==> src/rtl/pipe_pkg.sv <==
// pipe_pkg: shared pipeline-register state encoding and default WB control bit positions
package pipe_pkg;
    typedef enum logic [1:0] {
        EMPTY = 2'd0,
        FULL1 = 2'd1,
        FULL2 = 2'd2
    } state_t;
    localparam int RW     = 0;
    localparam int MTR_LO = 1;
    localparam int MTR_HI = 2;
    localparam int HB     = 3;
endpackage

==> src/rtl/wb_stage_skid_reg.sv <==
// wb_stage_skid_reg: valid/ready pipeline register with one-entry skid buffer, flush and bubble control kill
module wb_stage_skid_reg
    import pipe_pkg::*;
#(
    parameter int CTRL_W = 4,
    parameter int DATA_W = 32,
    parameter int N_DATA = 3,
    parameter int RD_W   = 5,
    parameter logic [CTRL_W-1:0] CTRL_KILL_MASK = 4'b0001
) (
    input  logic                     Clk,
    input  logic                     Reset,
    input  logic                     Flush,
    input  logic                     In_Valid,
    output logic                     In_Ready,
    input  logic [CTRL_W-1:0]        In_Ctrl,
    input  logic [N_DATA*DATA_W-1:0] In_Data,
    input  logic [RD_W-1:0]          In_RegDst,
    output logic                     Out_Valid,
    input  logic                     Out_Ready,
    output logic [CTRL_W-1:0]        Out_Ctrl,
    output logic [N_DATA*DATA_W-1:0] Out_Data,
    output logic [RD_W-1:0]          Out_RegDst,
    output logic [1:0]               Occupancy
);
    localparam int DW = N_DATA * DATA_W;
    localparam int PW = CTRL_W + RD_W + DW;
    state_t state, state_n;
    logic [PW-1:0] m, s, in_p;
    logic accept, pop, load_m, load_s, use_s;
    assign in_p      = {In_Ctrl, In_RegDst, In_Data};
    assign In_Ready  = state != FULL2;
    assign Out_Valid = state != EMPTY;
    assign Occupancy = state;
    assign accept    = In_Valid & In_Ready;
    assign pop       = Out_Valid & Out_Ready;
    // a bubble must never carry live control such as RegWrite
    assign Out_Ctrl   = m[PW-1 -: CTRL_W] & ~(CTRL_KILL_MASK & {CTRL_W{~Out_Valid}});
    assign Out_RegDst = m[DW +: RD_W];
    assign Out_Data   = m[DW-1:0];
    always_comb begin
        state_n = state;
        load_m  = 1'b0;
        load_s  = 1'b0;
        use_s   = 1'b0;
        if (Flush) begin
            state_n = EMPTY;
        end else begin
            case (state)
                EMPTY: begin
                    state_n = accept ? FULL1 : EMPTY;
                    load_m  = accept;
                end
                FULL1: begin
                    state_n = accept ? (pop ? FULL1 : FULL2) : (pop ? EMPTY : FULL1);
                    load_m  = accept & pop;
                    load_s  = accept & ~pop;
                end
                FULL2: begin
                    state_n = pop ? FULL1 : FULL2;
                    load_m  = pop;
                    use_s   = 1'b1;
                end
                default: state_n = EMPTY;
            endcase
        end
    end
    always_ff @(posedge Clk) begin
        if (!Reset) begin
            state <= EMPTY;
            m     <= '0;
            s     <= '0;
        end else begin
            state <= state_n;
            if (load_m) m <= use_s ? s : in_p;
            if (load_s) s <= in_p;
        end
    end
endmodule

==> config.mk <==
export PLATFORM = ihp-sg13g2
export DESIGN_NAME = wb_stage_skid_reg
export DESIGN_NICKNAME = d
export VERILOG_FILES = /design/src/rtl/pipe_pkg.sv /design/src/rtl/wb_stage_skid_reg.sv
export SDC_FILE = /design/constraint.sdc
export NUM_CORES = 1
export LEC_CHECK = 0
export ABC_AREA = 0
export BUFFER_PORTS_ARGS = -buffer_cell sg13g2_buf_2
export CORE_MARGIN = 18
export CORE_UTILIZATION = 45
export CTS_CLUSTER_SIZE = 4
export DETAILED_ROUTE_END_ITERATION = 10
export PLACE_DENSITY = 0.68
export SLEW_MARGIN = 20
export SYNTH_ARGS = -nofsm -noshare
export SYNTH_HDL_FRONTEND = slang
export SYNTH_SLANG_ARGS = --single-unit
==> constraint.sdc <==
create_clock -name Clk -period 1.4 [get_ports Clk]
set_input_delay 0.14 -clock Clk [delete_from_list [all_inputs] [get_ports Clk]]
set_output_delay 0.14 -clock Clk [all_outputs]
set_load 0.005 [all_outputs]
-- After elaboration in Yosys (flattened, before gate mapping)
Index checks and enable logic that the tools add are counted.
- bits in registers: 212
- output and inout port bits: 109
- input port bits: 110
- mux-type cells: 12
- reduce and logical (&&, ||, !) cells: 3
- bitwise gates (word level): 9
- equal/unequal tests: 3
- operators with widths (cell ; count):
    2-to-1 mux 105 bit ; 1
    2-to-1 mux 1 bit ; 7
    one-hot mux 2 bit (3 select lines) ; 1
    AND 1 bit ; 4
    AND 4 bit ; 1
    2-to-1 mux 2 bit ; 2
    NOT 1 -> 4 bit ; 1
    NOT 1 bit ; 3
    one-hot mux 1 bit (3 select lines) ; 1
    equality test 2 x 1 -> 1 bit (second input constant) ; 1
    equality test 2 bit (second input constant) ; 1
    logical NOT 2 bit ; 1
    != test 2 bit (second input constant) ; 1
    nonzero test 2 bit ; 1
    OR reduction 2 bit ; 1

-- Logic depth before layout (Yosys ltp)
Gate-level depths: netlist (run 1).
- depth in word-level cells: 6
- depth in mapped cells: 8

-- Worst setup path after synthesis (run 1)
OpenSTA, ideal clock, no wires.
- kind: reg2reg
- start: reg state[1], in the netlist Occupancy[1]
- end: reg m[82]
- data arrival time: 892 ps
- cell stages (with the launch flop): 9
- data required time: 1265 ps
- path slack: 373 ps
- buffers on the path: 4
- library setup time: 135 ps
- path through: dfrbpq_1 buf_8 nor2b_2 nand2b_1 buf_2 buf_8 buf_4 a21oi_1 a221oi_1
- cells in the longest elaborated chain, start to end: 5
- elaborated cells between the ends (all ways): 13
- RTL lines (item ; RTL line ; source):
    start, declared ; wb_stage_skid_reg.sv:28 ; state_t state, state_n;
    start signal, assigned ; wb_stage_skid_reg.sv:74 ; state <= state_n;
    != test 2 bit / nonzero test 2 bit (equally long branches) ; wb_stage_skid_reg.sv:32, wb_stage_skid_reg.sv:33 ;
    AND 1 bit (on tied branches) ; wb_stage_skid_reg.sv:35, wb_stage_skid_reg.sv:36 ;
    AND 1 bit ; wb_stage_skid_reg.sv:56 ; load_m = accept & pop;
    one-hot mux 1 bit (3 select lines) ; wb_stage_skid_reg.sv:49 ; case (state)
    2-to-1 mux 1 bit ; wb_stage_skid_reg.sv:46 ; if (Flush) begin
    end signal, assigned ; wb_stage_skid_reg.sv:75 ; if (load_m) m <= use_s ? s : in_p;
    end, declared ; wb_stage_skid_reg.sv:29 ; logic [PW-1:0] m, s, in_p;
Parallel ways exist; a longest one is shown, timed or not.
A chain may end at the register's enable or synchronous reset.

-- Final worst setup path (run 1)
- start: in Out_Ready
- end: reg s[47]
- cells in the longest elaborated chain, start to end: 5
- RTL lines (item ; RTL line ; source):
    start, declared ; wb_stage_skid_reg.sv:20 ; input logic Out_Ready,
    AND 1 bit ; wb_stage_skid_reg.sv:36 ; assign pop = Out_Valid & Out_Ready;
    NOT 1 bit ; wb_stage_skid_reg.sv:57 ; load_s = accept & ~pop;
    AND 1 bit ; wb_stage_skid_reg.sv:57 ;
    2-to-1 mux 1 bit ; wb_stage_skid_reg.sv:49 ;
    2-to-1 mux 1 bit ; wb_stage_skid_reg.sv:46 ;
    end signal, assigned ; wb_stage_skid_reg.sv:76 ; if (load_s) s <= in_p;
    end, declared ; wb_stage_skid_reg.sv:29 ;
Every way passes these cells.

==> impl_metrics.ini, run 1 <==
[setup_path]
critPathCaptureType = flip-flop
crit_arrival_ps = 1520
startpoint_type = input pin
worstPathMaxFanout = 8
cp.required_ps = 1590
cp_num_buf_inv = 5
crit_family = buffers and inverters
crit_top_cell = buf_2
cp_slowest_cell = dlygate4sd3_1
cp_cell_sequence = dlygate4sd3_1, buf_2, nand2b_2, nor4_2, buf_4, buf_2, buf_1, nand2b_1, a21oi_1
path_class = input pin to flip-flop
critPathMaxStageDelay_ps = 370

[timing]
final_hold_viol_count = 0
drv_slew = 0
fin_worst_skew_ps = 12.38
setup_viol = 0
tightestPinTransition_ps = 209.3
rsz0062_at_grt = true
relSlewSlack_pct = 91.65
fmax_mhz = 754.3
drv_fanout = 0
min_period_ps = 1326
period_share_pct = 94.70
tns_ps = 0

[cts]
clkSlewWorstSetupHoldPaths_ps = 20
cts_buffers = 62
cts_tree = built
cts_sinks = 212
root_buffer = buf_8
clock_path_buffers = 3
htreeDepth = 3
clock_latency_ps = 330

[floorplan]
die_w_microns = 248.6
io_pins = 219
coreArea_sq_um = 44910
taps = 0
rows = 56
initial_core_util_pct = 45.30
dieArea_sq_um = 61820
die_h_microns = 248.6

[final_layout]
finalCoreUtilization_pct = 61.54
syn_to_final_growth_pct = 35.85
multi_input_area_sq_um = 7083
fin_nets = 1979
drive_gt1_share_pct = 18.56
final-seq-area_sq_um = 10390
fillers = 2295
antenna_cells = 0

[synth]
synth_flop_cell = dfrbpq_1
synthesis.area_sq_um = 20340
ys_types = 23
yosys_warnings = 1
synth-seq-area-share_pct = 51.05
synth_top_area_share_pct = 51.05
synth_top_area_cell = dfrbpq_1
ys_top_cells_by_area = dfrbpq_1 51%, a21oi_1 9.5%, a221oi_1 7.5%
synth_area_per_cell_sq_um = 15.61
synth_common_cells = 213 x a21oi_1, 212 x dfrbpq_1, 147 x buf_1
ys_ff_latch = 212
synth.most_common_cell = a21oi_1
syn_inst = 1303

[job]
maxCapViolations = 0

[placement]
gp_congestion = 0.5365
hpwl_mm = 33.70
port_buffers = 218

[grt]
antenna_found_initial = 0
grt_max_degree = 9
grt_usage_pct = 9.447
grt_pass1_wl_mm = 69.49
grt.overflow.total = 0
grt_pass1_vias = 10502

[routing]
first_pass_iters = 7
detail_route.wirelength_mm = 44.69
drt-initial-drc-count = 549
drc = 0
viasPerCell = 5.391
wl_per_cell_microns = 23.90
via_count = 10081
drtAntennaViolNets = 0

[power_and_ir_drop]
leakage_nw = 1275
irDropWorstVdd_mv = 17.80
power_density_nw_per_um2 = 658.1

[outcome]
status = completed

[worst_hold_path]
min_path_type = input pin to flip-flop
[cells in the final DEF, fill, tap and decap left out, types with 2 or more instances in the layout]
| cell type | netlist | layout |
|---|---|---|
| tiehi | 1 | 212 |
| a221oi_1 | 105 | 105 |
| buf_8 | 29 | 16 |
| nand2_1 | 107 | 107 |
| or2_1 | 2 | 2 |
| inv_1 | 108 | 108 |
| nand2b_1 | 108 | 108 |
| buf_4 | 17 | 15 |
| buf_1 | 147 | 141 |
| buf_16 | 0 | 56 |
| nor2_1 | 107 | 107 |
| dlygate4sd3_1 | 0 | 95 |
| nor3_1 | 106 | 106 |
| buf_2 | 30 | 256 |
| nor2b_1 | 3 | 3 |
| dfrbpq_1 | 212 | 212 |
| a21oi_1 | 213 | 213 |
[metrics by stage]
stage	worst slack, ps	total power, mW	hold WS, ps	instance area, sq um	instances
global placement	44.17	9.484	289.7	23270	1706
global route	-21.39	18.64	0.1087	27640	1870
CTS	5.885	18.24	0.1436	27560	1866
finish	74.24	18.19	18.82	27640	1870
detailed placement	-28.96	9.497	295.1	23270	1706
floorplan	373.1	9.115	198.7	21880	1514
[area by class of cell]
type | instances | share of cell area [%]
tie cells | 212 | 5.567
multi-input cells | 758 | 25.63
flip-flops and latches | 212 | 37.58
repair buffers | 514 | 19.10
inverters | 109 | 2.166
clock buffers | 65 | 9.959
[state kept, by name (all words and copies together), names as in the netlist]
| signal | count |
|---|---|
| s | 105 |
| Occupancy | 2 |
| m | 105 |
[worst paths after layout]
path | startpoint | endpoint | slack, ps | depth (start not counted)
max | Out_Ready | s[47]$_SDFFE_PN0P_ | 70 | 9
min | In_Data[35] | s[35]$_SDFFE_PN0P_ | 20 | 3
max reg2reg | Occupancy[1]$_SDFF_PP0_ | m[11]$_SDFFE_PN0P_ | 110 | 8
min reg2reg | s[75]$_SDFFE_PN0P_ | s[75]$_SDFFE_PN0P_ | 300 | 2
[logic make-up (layout without fill, tap and decap cells)]
kind of cell	count (synthesis)	count (layout)	synth area share (%)
AND/OR/NAND/NOR	438	438	17.73
buffers and inverters	332	688	14.10
AO/OA/AOI/OAI	320	320	17.09
flip-flops	212	212	51.05
other	1	212	0.03567
[power breakdown]
part	internal, mW	switching [mW]	total (mW)
logic	0.525	0.524	1.05
clock network	6.22	2.35	8.57
registers	8.49	0.0807	8.57
total	15.2	2.95	18.2
[metal layers]
layer | vias to the layer above | wire, microns | part of all wire, % | track usage (%)
Metal1 | 5402 | - | - | -
Metal3 | 158 | 20640 | 46 | 15.65
Metal4 | 2 | 816 | 1.8 | 0.09882
Metal2 | 4519 | 23230 | 52 | 22.76
Metal5 | - | 2 | 0.0045 | 0
[tightest hold or removal path, delay by kind of cell]
kind,cells,cell delay [ps]
AO/OA/AOI/OAI,1,60
AND/OR/NAND/NOR,1,40
buffers and inverters,1,70
[what timing repair did]
action,4_1_cts,5_1_grt
gates cloned,0,0
resized for setup,0,13
pin swaps,1,0
endpoints found under the setup margin,5,90
hold endpoints to repair,94,1
setup buffers,1,3
hold buffers,94,1
Note: power is estimated with default switching activity, not from simulation.
==> run 2: changes to the inputs <==
--- a/config.mk
+++ b/config.mk
@@ -12,6 +12,7 @@
 export CTS_CLUSTER_SIZE = 4
 export DETAILED_ROUTE_END_ITERATION = 10
 export PLACE_DENSITY = 0.68
+export RECOVER_POWER = 50
 export SLEW_MARGIN = 20
 export SYNTH_ARGS = -nofsm -noshare
 export SYNTH_HDL_FRONTEND = slang
==> impl_metrics.ini, run 2 (synthesized netlist as in run 1, its figures left out) <==
[setup_path]
critPathCaptureType = flip-flop
startpoint_type = input pin
worstPathMaxFanout = 8
crit_family = buffers and inverters
crit_arrival_ps = 1520
cp_num_buf_inv = 5
path_class = input pin to flip-flop
cp.required_ps = 1590
critPathMaxStageDelay_ps = 370
crit_top_cell = buf_2
cp_cell_sequence = dlygate4sd3_1, buf_2, nand2b_2, nor4_2, buf_4, buf_2, buf_1, nand2b_1, a21oi_1
cp_slowest_cell = dlygate4sd3_1

[routing]
drt-initial-drc-count = 541
drtAntennaViolNets = 0
viasPerCell = 5.393
wl_per_cell_microns = 23.83
drc = 0
detail_route.wirelength_mm = 44.57
via_count = 10084
first_pass_iters = 5

[final_layout]
syn_to_final_growth_pct = 34.91
fillers = 2368
antenna_cells = 0
fin_nets = 1979
finalNonFillerCells = 1870
final_common_cell = buf_1
drive_gt1_share_pct = 12.89
final_cell_mix = 247 x buf_1, 213 x a21oi_1, 212 x dfrbpq_1, 212 x tiehi, 150 x buf_2

[floorplan]
initial_core_util_pct = 45.30
rows = 56
die_w_microns = 248.6
dieArea_sq_um = 61820
die_h_microns = 248.6
taps = 0
io_pins = 219
coreArea_sq_um = 44910

[timing]
fin_worst_skew_ps = 12.45
drv_slew = 0
setup_viol = 0
tightestPinTransition_ps = 209.1
tns_ps = 0
rsz0062_at_grt = true
drv_fanout = 0
min_period_ps = 1327
period_share_pct = 94.76
fmax_mhz = 753.8
relSlewSlack_pct = 91.66
final_hold_viol_count = 0

[cts]
cts_buffers = 62
clock_latency_ps = 330
clkSlewWorstSetupHoldPaths_ps = 20
htreeDepth = 3
root_buffer = buf_8
clock_path_buffers = 3
cts_sinks = 212
cts_tree = built

[grt]
grt_max_degree = 9
grt_pass1_vias = 10502
grt.overflow.total = 0
grt_usage_pct = 9.447
grt_pass1_wl_mm = 69.49
antenna_found_initial = 0

[power_and_ir_drop]
power_density_nw_per_um2 = 661.2
leakage_nw = 1270
irDropWorstVdd_mv = 17.82

[job]
maxCapViolations = 0

[placement]
hpwl_mm = 33.70
gp_congestion = 0.5365
port_buffers = 218
dp_cells = 1706

[worst_hold_path]
min_path_type = input pin to flip-flop

[outcome]
status = completed
==> run 2: cell types whose count changed in the layout (fill, tap and decap cells not counted) <==
cell,delta
buf_2,-106
buf_1,+106
==> run 2: cell type report <==
type,count,area [sq um],share of cell area [%]
Multi-Input combinational cell,758,7083,25.81
Tie cell,212,1539,5.606
Sequential cell,212,10390,37.84
Timing Repair Buffer,514,5088,18.54
Inverter,109,598.8,2.182
Clock buffer,65,2752,10.03
==> run 2: tightest hold or removal path, cell delays in order <==
cell     delay [ps]
buf_2            70
nand2_1          30
a21oi_1          60
==> run 2: timing repair <==
action	CTS	global route
setup buffers	1	3
hold buffers	94	1
pin swaps	1	0
endpoints found under the setup margin	5	90
hold endpoints to repair	94	1
gates resized for setup	0	13
gates cloned	0	0
==> run 2: final timing paths <==
| path | startpoint | to | slack [ps] | depth (start not counted) |
|---|---|---|---|---|
| max | Out_Ready | s[47]$_SDFFE_PN0P_ | 70 | 9 |
| min reg2reg | s[75]$_SDFFE_PN0P_ | s[75]$_SDFFE_PN0P_ | 300 | 2 |
| min | In_Data[35] | s[35]$_SDFFE_PN0P_ | 20 | 3 |
| max reg2reg | Occupancy[1]$_SDFF_PP0_ | m[11]$_SDFFE_PN0P_ | 110 | 8 |
==> run 2: power breakdown <==
part / internal, mW / switching (mW) / total (mW)
sequential: 8.49 / 0.0780 / 8.57
combinational: 0.486 / 0.523 / 1.01
clock: 6.22 / 2.35 / 8.57
==> run 2: routing by layer <==
| metal | vias up | global-route usage, % | routed length, microns |
|---|---|---|---|
| Metal1 | 5402 | - | - |
| Metal2 | 4510 | 22.76 | 22870 |
| Metal3 | 172 | 15.65 | 20620 |
| Metal4 | 0 | 0.09882 | 1079 |
| Metal5 | - | 0 | 0 |
==> run 2: through the flow <==
stage	area, sq um	power, mW	hold slack, ps	utilization, %	setup slack, ps
after floorplan	21880	9.115	198.7	-	373.1
after global placement	23270	9.484	289.7	51.81	44.17
after detailed placement	23270	9.497	295.1	51.81	-28.96
after CTS	27560	18.24	0.1436	61.37	5.885
after global routing	27450	18.60	0.1087	61.11	-21.39
final	27450	18.15	17.29	61.11	73.31
==> run 3: changes to the inputs <==
--- a/config.mk
+++ b/config.mk
@@ -7,11 +7,14 @@
 export LEC_CHECK = 0
 export ABC_AREA = 0
 export BUFFER_PORTS_ARGS = -buffer_cell sg13g2_buf_2
+export CELL_PAD_IN_SITES_DETAIL_PLACEMENT = 0
+export CELL_PAD_IN_SITES_GLOBAL_PLACEMENT = 2
 export CORE_MARGIN = 18
-export CORE_UTILIZATION = 45
+export CORE_UTILIZATION = 37
+export CTS_CLUSTER_DIAMETER = 30
 export CTS_CLUSTER_SIZE = 4
 export DETAILED_ROUTE_END_ITERATION = 10
-export PLACE_DENSITY = 0.68
+export PLACE_DENSITY_LB_ADDON = 0.1
 export RECOVER_POWER = 50
 export SLEW_MARGIN = 20
 export SYNTH_ARGS = -nofsm -noshare
==> impl_metrics.ini, run 3 (synthesized netlist as in run 1, its figures left out) <==
[final_layout]
finalCoreUtilization_pct = 54.97
drive_gt1_share_pct = 14.45
antenna_cells = 0
finalNonFillerCells = 1973
final_area_sq_um = 29690
final_cell_mix = 264 x buf_1, 213 x a21oi_1, 212 x tiehi
syn_to_final_growth_pct = 45.94
final_common_cell = buf_1
fin_nets = 2030

[routing]
detail_route.wirelength_mm = 47.11
drtAntennaViolNets = 0
drc = 0
via_count = 10158
first_pass_iters = 5
viasPerCell = 5.149
drt-initial-drc-count = 382
wl_per_cell_microns = 23.88

[timing]
rsz0062_at_grt = false
drv_fanout = 1
tns_ps = 0
min_period_ps = 1302
fmax_mhz = 767.9
drv_slew = 0
tightestPinTransition_ps = 203.3
finalWorstSetupSlack_ps = 97.73
final_hold_viol_count = 0
setup_viol = 0
fin_worst_skew_ps = 5.872
holdWs_ps = 28.10
relSlewSlack_pct = 91.89
period_share_pct = 93.02

[floorplan]
dieArea_sq_um = 73160
io_pins = 219
rows = 61
die_w_microns = 270.5
initial_core_util_pct = 37.67
coreArea_sq_um = 54010
taps = 0
die_h_microns = 270.5

[setup_path]
path_class = input pin to flip-flop
crit_family = buffers and inverters
worstPathMaxFanout = 8
cp.required_ps = 1660
critPathCaptureType = flip-flop
cp_num_buf_inv = 5
startpoint_type = input pin
cp_cell_sequence = dlygate4sd3_1, buf_2, nand2b_2, nor4_2, buf_4, buf_1, buf_1, nand2b_1, a21oi_1
crit_top_cell = buf_1
cp_slowest_cell = dlygate4sd3_1
critPathMaxStageDelay_ps = 380
r2r_cells = 8
cp.depth = 9
crit_arrival_ps = 1560

[power_and_ir_drop]
irDropWorstVdd_mv = 16.13
p_seq_share_pct = 37.3
leakage_nw = 1726
p_comb_share_pct = 4.5
power_mw = 23.02
switchingPower_mw = 3.910
clkPwrFrac_pct = 58.2
power_density_nw_per_um2 = 775.3
p_int_mw = 19.11
swShare_pct = 16.98

[placement]
hpwl_mm = 36.04
gp_congestion = 0.5215
dp_cells = 1714
port_buffers = 218
place_area_sq_um = 23430
preCtsSetupSlack_ps = 110.0

[grt]
grt_usage_pct = 8.539
grt_pass1_wl_mm = 73.87
antenna_found_initial = 0
grt_pass1_vias = 11215
grt_max_degree = 17
grt.overflow.total = 0

[cts]
cts_sinks = 212
cts_buffers = 95
cts_tree = built
clock_latency_ps = 390
clock_path_buffers = 3
root_buffer = buf_8
htreeDepth = 4
clkSlewWorstSetupHoldPaths_ps = 20

[outcome]
status = finished with violations
violations = max-fanout violations

[worst_hold_path]
min_path_type = input pin to flip-flop
min_path_cells = 4

[job]
maxCapViolations = 0
run 3: power by group through the flow:
stage               sequential, mW  clock (mW)  combinational [mW]
detailed placement            8.63           0               0.901
floorplan                     8.60           0               0.520
global placement              8.63           0               0.903
CTS                           8.58        13.5                1.09
global route                  8.60        13.8                1.17
finish                        8.58        13.4                1.04
run 3: final cells by class:
cell class / count / area (sq um)
Fill cell: 3081 / 24320
Clock inverter: 53 / 328.4
Clock buffer: 97 / 4378
Tie cell: 212 / 1539
Multi-Input combinational cell: 758 / 7083
Sequential cell: 212 / 10390
Inverter: 109 / 598.8
Timing Repair Buffer: 532 / 5374
run 3: final timing paths:
kind | start | to | slack, ps
min | In_Valid | Occupancy[0]$_SDFF_PP0_ | 30
max reg2reg | Occupancy[1]$_SDFF_PP0_ | m[16]$_SDFFE_PN0P_ | 120
min reg2reg | s[101]$_SDFFE_PN0P_ | s[101]$_SDFFE_PN0P_ | 300
max | Out_Ready | s[12]$_SDFFE_PN0P_ | 100
run 3: worst min-delay path: stages:
cell	delay, ps
buf_2	80
o21ai_1	70
nand2b_1	40
a21oi_1	50
run 3: what timing repair did:
item | CTS | global route
resized for setup | 0 | 6
hold buffers | 108 | 0
endpoints found under the setup margin | 1 | 35
hold endpoints to repair | 200 | 0
gates cloned | 0 | 0
setup buffers | 1 | 0
run 3: layer usage:
| metal | global-route usage [%] | up-vias | wire length, microns |
|---|---|---|---|
| Metal5 | 0 | - | 0 |
| Metal4 | 0 | 0 | 603 |
| Metal3 | 14.79 | 78 | 22050 |
| Metal2 | 19.82 | 4527 | 24460 |
| Metal1 | - | 5553 | - |
